File: config.mk
export PLATFORM = ihp-sg13g2
export DESIGN_NAME = uart_program_yukleyici
export DESIGN_NICKNAME = d
export VERILOG_FILES = /design/src/rtl/uart_program_yukleyici_pkg.sv /design/src/rtl/uart_kelime_paketleyici.sv /design/src/rtl/uart_program_yukleyici.sv
export SDC_FILE = /design/constraint.sdc
export NUM_CORES = 1
export LEC_CHECK = 0
export BUFFER_PORTS_ARGS = -buffer_cell sg13g2_buf_2
export CAP_MARGIN = 20
export CORE_MARGIN = 22
export CORE_UTILIZATION = 45
export CTS_BUF_LIST = sg13g2_buf_4
export CTS_CLUSTER_SIZE = 5
export DETAILED_ROUTE_END_ITERATION = 12
export HOLD_SLACK_MARGIN = 0.06
export PLACE_DENSITY = 0.74
export SLEW_MARGIN = 15
export SYNTH_ARGS = -nofsm -noshare
export SYNTH_HDL_FRONTEND = slang
export SYNTH_SLANG_ARGS = --single-unit
File: constraint.sdc
create_clock -name clk_g -period 2 [get_ports clk_g]
set_clock_uncertainty 0.2 [all_clocks]
set_input_delay 0.6 -clock clk_g [delete_from_list [all_inputs] [get_ports clk_g]]
set_output_delay 0.6 -clock clk_g [all_outputs]
set_load 0.005 [all_outputs]
File: src/rtl/uart_program_yukleyici_pkg.sv
// Shared types and defaults for the UART program loader.
// Optional checksum stage: UART_YUKLEYICI_SAGLAMA_EN.
package uart_program_yukleyici_pkg;

   typedef enum logic [2:0] {
      BOSTA   = 3'd0,
      SAY_L   = 3'd1,
      SAY_H   = 3'd2,
      VERI    = 3'd3,
      YAZ     = 3'd4,
      SAGLAMA = 3'd5,
      BITTI   = 3'd6
   } durum_t;

   localparam logic [7:0] SIHIRLI_VARSAYILAN     = 8'hA5;
   localparam int         ZAMAN_ASIMI_VARSAYILAN = 1000000;
   localparam int         SAYI_W                 = 16;

endpackage

File: src/rtl/uart_kelime_paketleyici.sv
// Packs four received bytes into a little-endian 32-bit word; first byte ends in [7:0].
module uart_kelime_paketleyici
   import uart_program_yukleyici_pkg::*;
(
   input  logic        clk_g,
   input  logic        rst_g,
   input  logic        temizle,
   input  logic        gecerli,
   input  logic [7:0]  veri,
   output logic [31:0] kelime,
   output logic        bitti
);

   logic [1:0] sayac;

   always_ff @(posedge clk_g or negedge rst_g) begin
      if (!rst_g) begin
         sayac  <= 2'd0;
         kelime <= 32'd0;
      end else if (temizle) begin
         sayac <= 2'd0;
      end else if (gecerli) begin
         kelime <= {veri, kelime[31:8]};
         sayac  <= sayac + 2'd1;
      end
   end

   assign bitti = gecerli && (sayac == 2'd3);

endmodule

File: src/rtl/uart_program_yukleyici.sv
// Loads a framed program image from the UART byte stream into instruction memory.
// Optional checksum stage: UART_YUKLEYICI_SAGLAMA_EN.
//
// state   | meaning
// BOSTA   | idle, waiting for the start byte
// SAY_L   | expecting count low byte
// SAY_H   | expecting count high byte
// VERI    | collecting data bytes into a word
// YAZ     | word write pending on the memory handshake
// SAGLAMA | expecting the XOR checksum byte
// BITTI   | image loaded, core released
module uart_program_yukleyici
   import uart_program_yukleyici_pkg::*;
#(
   parameter int         ADRES_W     = 10,
   parameter logic [7:0] SIHIRLI     = SIHIRLI_VARSAYILAN,
   parameter int         ZAMAN_ASIMI = ZAMAN_ASIMI_VARSAYILAN
) (
   input  logic               clk_g,
   input  logic               rst_g,
   input  logic [7:0]         al_veri,
   input  logic               al_gecerli,
   output logic               yaz_gecerli,
   input  logic               yaz_hazir,
   output logic [ADRES_W-1:0] yaz_adres,
   output logic [31:0]        yaz_veri,
   output logic               cekirdek_rst,
   output logic               yukleme_bitti,
   output logic               hata
);

   localparam int             TW       = $clog2(ZAMAN_ASIMI + 1);
   localparam logic [TW-1:0]  YENIDEN  = TW'(ZAMAN_ASIMI - 1);
   localparam logic [16:0]    DERINLIK = 17'd1 << ADRES_W;
`ifdef UART_YUKLEYICI_SAGLAMA_EN
   localparam durum_t         SON_DURUM = SAGLAMA;
`else
   localparam durum_t         SON_DURUM = BITTI;
`endif

   durum_t              durum, durum_n;
   logic [SAYI_W-1:0]   sayi;
   logic [SAYI_W-1:0]   yeni_sayi;
   logic [ADRES_W:0]    indeks;
   logic [TW-1:0]       zamanlayici;
   logic                aktif, zaman_doldu, hata_set, son_kelime, sihirli_geldi;
   logic [31:0]         kelime;
   logic                pk_bitti;
`ifdef UART_YUKLEYICI_SAGLAMA_EN
   logic [7:0]          saglama;
`endif

   assign aktif         = (durum != BOSTA) && (durum != BITTI);
   assign zaman_doldu   = aktif && !al_gecerli && (zamanlayici == '0);
   assign yeni_sayi     = {al_veri, sayi[7:0]};
   assign son_kelime    = ((17'(indeks) + 17'd1) == {1'b0, sayi});
   assign sihirli_geldi = (durum == BOSTA) && al_gecerli && (al_veri == SIHIRLI);

   uart_kelime_paketleyici u_paketleyici (
      .clk_g   (clk_g),
      .rst_g   (rst_g),
      .temizle (durum == BOSTA),
      .gecerli (al_gecerli && (durum == VERI)),
      .veri    (al_veri),
      .kelime  (kelime),
      .bitti   (pk_bitti)
   );

   always_ff @(posedge clk_g or negedge rst_g) begin
      if (!rst_g) durum <= BOSTA;
      else        durum <= durum_n;
   end

   always_comb begin
      durum_n  = durum;
      hata_set = 1'b0;
      case (durum)
         BOSTA:   if (sihirli_geldi) durum_n = SAY_L;
         SAY_L:   if (al_gecerli) durum_n = SAY_H;
         SAY_H: begin
            if (al_gecerli) begin
               if (yeni_sayi == '0) begin
                  durum_n = SON_DURUM;
               end else if ({1'b0, yeni_sayi} > DERINLIK) begin
                  hata_set = 1'b1;
                  durum_n  = BOSTA;
               end else begin
                  durum_n = VERI;
               end
            end
         end
         VERI:    if (pk_bitti) durum_n = YAZ;
         YAZ: begin
            // A byte arriving while the write is still pending is an overrun.
            if (al_gecerli) begin
               hata_set = 1'b1;
               durum_n  = BOSTA;
            end else if (yaz_hazir) begin
               durum_n = son_kelime ? SON_DURUM : VERI;
            end
         end
`ifdef UART_YUKLEYICI_SAGLAMA_EN
         SAGLAMA: begin
            if (al_gecerli) begin
               if (al_veri == saglama) begin
                  durum_n = BITTI;
               end else begin
                  hata_set = 1'b1;
                  durum_n  = BOSTA;
               end
            end
         end
`endif
         BITTI:   durum_n = BITTI;
         default: durum_n = BOSTA;
      endcase
      if (zaman_doldu) begin
         hata_set = 1'b1;
         durum_n  = BOSTA;
      end
   end

   always_comb begin
      yaz_gecerli   = (durum == YAZ);
      cekirdek_rst  = (durum != BITTI);
      yukleme_bitti = (durum == BITTI);
      yaz_adres     = indeks[ADRES_W-1:0];
      yaz_veri      = kelime;
   end

   always_ff @(posedge clk_g or negedge rst_g) begin
      if (!rst_g) begin
         sayi        <= '0;
         indeks      <= '0;
         hata        <= 1'b0;
         zamanlayici <= '0;
`ifdef UART_YUKLEYICI_SAGLAMA_EN
         saglama     <= 8'd0;
`endif
      end else begin
         if (sihirli_geldi)  hata <= 1'b0;
         else if (hata_set)  hata <= 1'b1;
         if (durum == SAY_L && al_gecerli) sayi[7:0] <= al_veri;
         if (durum == SAY_H && al_gecerli) begin
            sayi[15:8] <= al_veri;
            indeks     <= '0;
         end
         if (durum == YAZ && yaz_hazir && !al_gecerli && !zaman_doldu)
            indeks <= indeks + 1'b1;
`ifdef UART_YUKLEYICI_SAGLAMA_EN
         if (sihirli_geldi)                  saglama <= 8'd0;
         else if (durum == VERI && al_gecerli) saglama <= saglama ^ al_veri;
`endif
         // Down-counter: reloaded on every byte and whenever idle or finished.
         if (al_gecerli || !aktif)     zamanlayici <= YENIDEN;
         else if (zamanlayici != '0)   zamanlayici <= zamanlayici - 1'b1;
      end
   end

endmodule
# Word-level counts from Yosys, hierarchy flattened
# Cells that the tools add are included.
totals:
  register_bits: 85
  in_bits: 12
  out_inout_bits: 46
  elab_cells: 80
classes:
  bitwise_logic: 1
  n_addsub: 4
  reduce_logical: 27
  n_eq_ne: 14
  n_mux: 25
  order_cmp: 1
op_table:
  columns: ["cell", "n"]
  rows:
  - ["$mux W20", 2]
  - ["$mux W3", 9]
  - ["$mux W11", 2]
  - ["$logic_not A20 Y1", 1]
  - ["$reduce_bool A20 Y1", 1]
  - ["$sub A20 B1 Y20 const B", 1]
  - ["$pmux W3 S6", 1]
  - ["$eq A12 B16 Y1", 1]
  - ["$gt A16 B11 Y1 const B", 1]
  - ["$logic_not A16 Y1", 1]
  - ["$ne A3 B3 Y1 const B", 5]
  - ["$add A11 B1 Y12 const B", 1]
  - ["$logic_and A1 B1 Y1", 12]
  - ["$add A11 B1 Y11 const B", 1]
  - ["$eq A8 B8 Y1 const B", 1]
  - ["$reduce_bool A2 Y1", 4]
  - ["$mux W1", 7]
  - ["$eq A3 B2 Y1 const B", 2]
  - ["$eq A3 B3 Y1 const B", 2]
  - ["$mux W2", 3]
  - ["$reduce_and A5 Y1", 1]
  - ["$ne A4 B2 Y1 const B", 1]
  - ["$eq A3 B1 Y1 const B", 1]
  - ["$logic_not A1 Y1", 3]
  - ["8 further kinds", 8]

# Logic depth before layout (Yosys ltp)
depth:
  ltp_word: 8
  depth_mapped: 10
  mapped_depth_nobuf: 6

# Cells and area by module
# A second synthesis with hierarchy kept.
unflattened:
  hier_cells: 390
  area_unflattened_um2: 7732.9
by_module_without_submodules:
  columns: ["mod", "seq_area_each_um2", "instances", "cells_each", "area_each_um2"]
  rows:
  - ["uart_program_yukleyici", 2498.4, 1, 312, 5234.5]
  - ["uart_kelime_paketleyici", 1665.6, 1, 78, 2498.4]

# Worst setup path before layout
# No wires, ideal clock.
synth_timing:
  path_kind: "input to register"
  from: "in al_veri[2]"
  to: "reg indeks[7]"
  path_buffers: 3
  setup_time_ns: 0.119
  arrival_time_ns: 1.594
  slack_ns: 0.087
  t_required_ns: 1.681
  stages: 9
  path_cell_list: "buf_2 nand4_1 nor4_1 nor2b_1 or4_1 buf_8 and2_2 buf_8 a21o_1"
synth_lines:
  columns: ["item", "line", "source"]
  rows:
  - ["start: declaration", "uart_program_yukleyici.sv:21", "input logic [7:0] al_veri,"]
  - ["end signal: assignment", "uart_program_yukleyici.sv:149", "indeks <= indeks + 1'b1;"]
  - ["end: declaration", "uart_program_yukleyici.sv:44", "logic [ADRES_W:0] indeks;"]

# Final worst setup path
layout_timing:
  from: "reg zamanlayici[0]"
  to: "reg zamanlayici[19]"
layout_between:
  elab_chain_len: 3
  word_cells_on_any_way: 5
  classes_between: "add/sub (1); mux (2); reduce/logical (2)"
layout_lines:
  columns: ["item", "line", "source"]
  rows:
  - ["start: declaration", "uart_program_yukleyici.sv:45", "logic [TW-1:0] zamanlayici;"]
  - ["start signal: assignment", "uart_program_yukleyici.sv:156", "else if (zamanlayici != '0) zamanlayici <= zamanlayici - 1'b1;"]
  - ["$sub A20 B1 Y20", "uart_program_yukleyici.sv:156", null]
  - ["$mux W20", "uart_program_yukleyici.sv:156", null]
  - ["$mux W20", "uart_program_yukleyici.sv:155", "if (al_gecerli || !aktif) zamanlayici <= YENIDEN;"]
# Several ways; a longest one is shown, not always the timed one. The select of a mux whose other input is x is not followed.
# A chain may end at the register's enable or synchronous reset.

==> flow_summary.json <==
{
  "ys_dominant_reg_cell": "dfrbpq_1",
  "required_ps": 1970,
  "antenna_left": 0,
  "drive_above_1_share_pct": 17.4,
  "fillers": 959,
  "fin_util_pct": 51.9,
  "fin_area_sq_mm": 0.00884,
  "critPathLaunchType": "register",
  "slowest_stage": "nand4_1",
  "routed_wl_microns": 14000,
  "cpPeakStageDelay_ps": 320,
  "syn_to_final_growth_pct": 11.7,
  "max_clock_freq_ghz": 0.574,
  "intPower_uw": 3900,
  "rsz0062_at_grt": "no",
  "postCtsSetupBuffers": 0,
  "fanout_violations": 1,
  "cp_top_family": "simple AND/OR/NAND/NOR gates",
  "cts_resized": 0,
  "core-area_sq_mm": 0.0170,
  "die-width_microns": 177,
  "diodes": 0,
  "synthCells": 415,
  "metal4_length_microns": 223,
  "ys_seq_area_share_pct": 52.6,
  "cp_max_fo": 5,
  "port_buffers": 57,
  "ys_warn_count": 1,
  "wl_metal3_microns": 6110,
  "clock_path_buffers": 2,
  "seqPwrFrac_pct": 63.7,
  "critical_path_arrival_ps": 1720,
  "grt_overflow": 0,
  "slew_violations": 0,
  "initial_utilization_pct": 46.5,
  "slew_headroom_pct": 88.5,
  "power_switching_uw": 1120,
  "rows": 34,
  "post-route-period-util_pct": 87.2,
  "syn_area_per_cell_sq_um": 19.1,
  "hold_class": "register to register",
  "hold_viol_final": 0,
  "cp_cell_sequence": "or4_1, nor4_2, nand4_1, or3_1, o21ai_1, nand2_1",
  "dr.max_layer_used": "Metal5",
  "viasPerCell": 6.36,
  "drc": 0,
  "drt-metal2-wl_microns": 7650,
  "htreeDepth": 4,
  "mostFrequentLayoutCell": "dfrbpq_1",
  "grt_antenna_before_repair": 0,
  "p_sw_share_pct": 22.3,
  "clk_pin_slew_ps": 50,
  "crit_type": "register to register",
  "wl_per_cell_microns": 27.0,
  "drt_iter0_drc": 147,
  "syn-num-nets": 427,
  "leakage_uw": 0.553,
  "grt_max_degree": 17,
  "drv_cap": 0,
  "run_status": "finished with violations",
  "placed_area_sq_mm": 0.00853,
  "nets": 521,
  "final_cell_mix": "85 x dfrbpq_1, 63 x buf_2, 53 x mux2_1",
  "combPwrFrac_pct": 22.0,
  "pwr_density_cell_mw_per_mm2": 567,
  "cts_tree": "done",
  "violations": "max-fanout violations",
  "yosysUniqueCellTypes": 32,
  "finalCriticalPeriod_ps": 1740,
  "ir_worst_vdd_mv": 6.14,
  "nWellTaps": 0,
  "pin_count": 58,
  "hold_buffers": 0,
  "clkPwrFrac_pct": 14.3,
  "cts_buffers": 17,
  "setup_viol": 0,
  "worstSkewPairLatency_ps": 290,
  "root_buffer": "buf_4",
  "grt_usage_pct": 6.14,
  "grt_pass1_vias": 3378,
  "gp_congestion": 0.492,
  "firstDrtPassIters": 4,
  "critPathBufInv": 0,
  "setup_tns_ps": 0,
  "fp.dieH_microns": 177,
  "vias": 3297,
  "ys_ff_latch": 85,
  "dieArea_sq_mm": 0.0312,
  "numClockSinks": 85,
  "worst_slew_pin_slew_ps": 289,
  "grt_pass1_wl_microns": 21900,
  "holdWs_ps": 121,
  "end_kind": "register",
  "synthesis.area_sq_mm": 0.00791,
  "dp_hpwl_microns": 10900
}
[flip-flops by register name (all words and copies together) (netlist names)]
signal,cells
u_paketleyici.kelime,32
indeks,11
durum,3
u_paketleyici.sayac,2
sayi,16
hata,1
zamanlayici,20
[power by group through the flow]
| stage | registers [uW] | logic (uW) | clock network [uW] |
|---|---|---|---|
| after detailed placement | 3230 | 1110 | 0 |
| final | 3190 | 1100 | 718 |
| after floorplan | 3150 | 720 | 0 |
| after global placement | 3210 | 1100 | 0 |
| after CTS | 3200 | 1120 | 738 |
| after global routing | 3230 | 1210 | 801 |
[worst reg2reg max path: stages (launching register included)]
cell and delay (ps):
dfrbpq_1 210, or4_1 290, nor4_2 200, nand4_1 320
or3_1 230, o21ai_1 100, nand2_1 60
[kinds of logic after synthesis]
family / Yosys count / share of synthesized area, %
compound gates: 61 / 7.77
xor+xnor: 24 / 4.40
buf+inv: 50 / 5.32
flops: 85 / 52.6
mux: 53 / 12.2
simple gates: 142 / 17.7
[final cells by class]
class | count | area [sq um] | share of cell area, %
Sequential cell | 85 | 4160 | 47.1
Multi-Input combinational cell | 280 | 3330 | 37.6
Timing Repair Buffer | 115 | 987 | 11.2
Clock buffer | 17 | 247 | 2.79
Clock inverter | 11 | 59.9 | 0.677
Inverter | 10 | 54.4 | 0.616
[cell usage after synthesis (2+ instances only)]
cell type	number	area, sq um
mux2_1	53	962
inv_1	10	54.4
nand3_1	12	109
nor2b_1	4	36.3
nand2_1	20	145
nor4_2	4	87.1
xnor2_1	15	218
nor2_1	25	181
buf_1	25	181
a21oi_1	20	181
and2_1	2	18.1
or2_1	6	54.4
or3_1	9	114
and4_1	4	58.1
nor4_1	9	98.0
a22oi_1	3	32.5
buf_8	3	70.8
o21ai_1	24	218
or4_1	6	87.1
nand2b_1	14	127
nand4_1	11	120
a21o_1	11	140
nor3_1	11	99.8
dfrbpq_1	85	4160
xor2_1	9	131
nand3b_1	2	25.4
a221oi_1	3	43.5
buf_2	11	99.8
[routing by layer]
metal,GRT usage (%),vias up
Metal1,-,1735
Metal2,15.6,1505
Metal3,9.66,55
Metal4,0,2
Metal5,0,-
[per-stage QoR]
step	power (uW)	setup WS, ps	instances
6_report	5010	257	518
3_5_place_dp	4340	32.7	490
2_1_floorplan	3870	87.2	415
3_3_place_gp	4310	48.5	490
5_1_grt	5250	142	518
4_1_cts	5060	260	518
[final timing paths]
check	from	end	slack, ps	cells after the start
setup / recovery	zamanlayici[0]	zamanlayici[19]	260	6
hold / removal	u_paketleyici.kelime[4]	u_paketleyici.kelime[4]	120	1
setup reg to reg	zamanlayici[0]	zamanlayici[19]	260	6
hold reg to reg	u_paketleyici.kelime[4]	u_paketleyici.kelime[4]	120	1
max in group asynchronous	rst_g	u_paketleyici.kelime[19]	780	3
min in group asynchronous	rst_g	zamanlayici[12]	470	2
(Power assumes the default switching activity.)
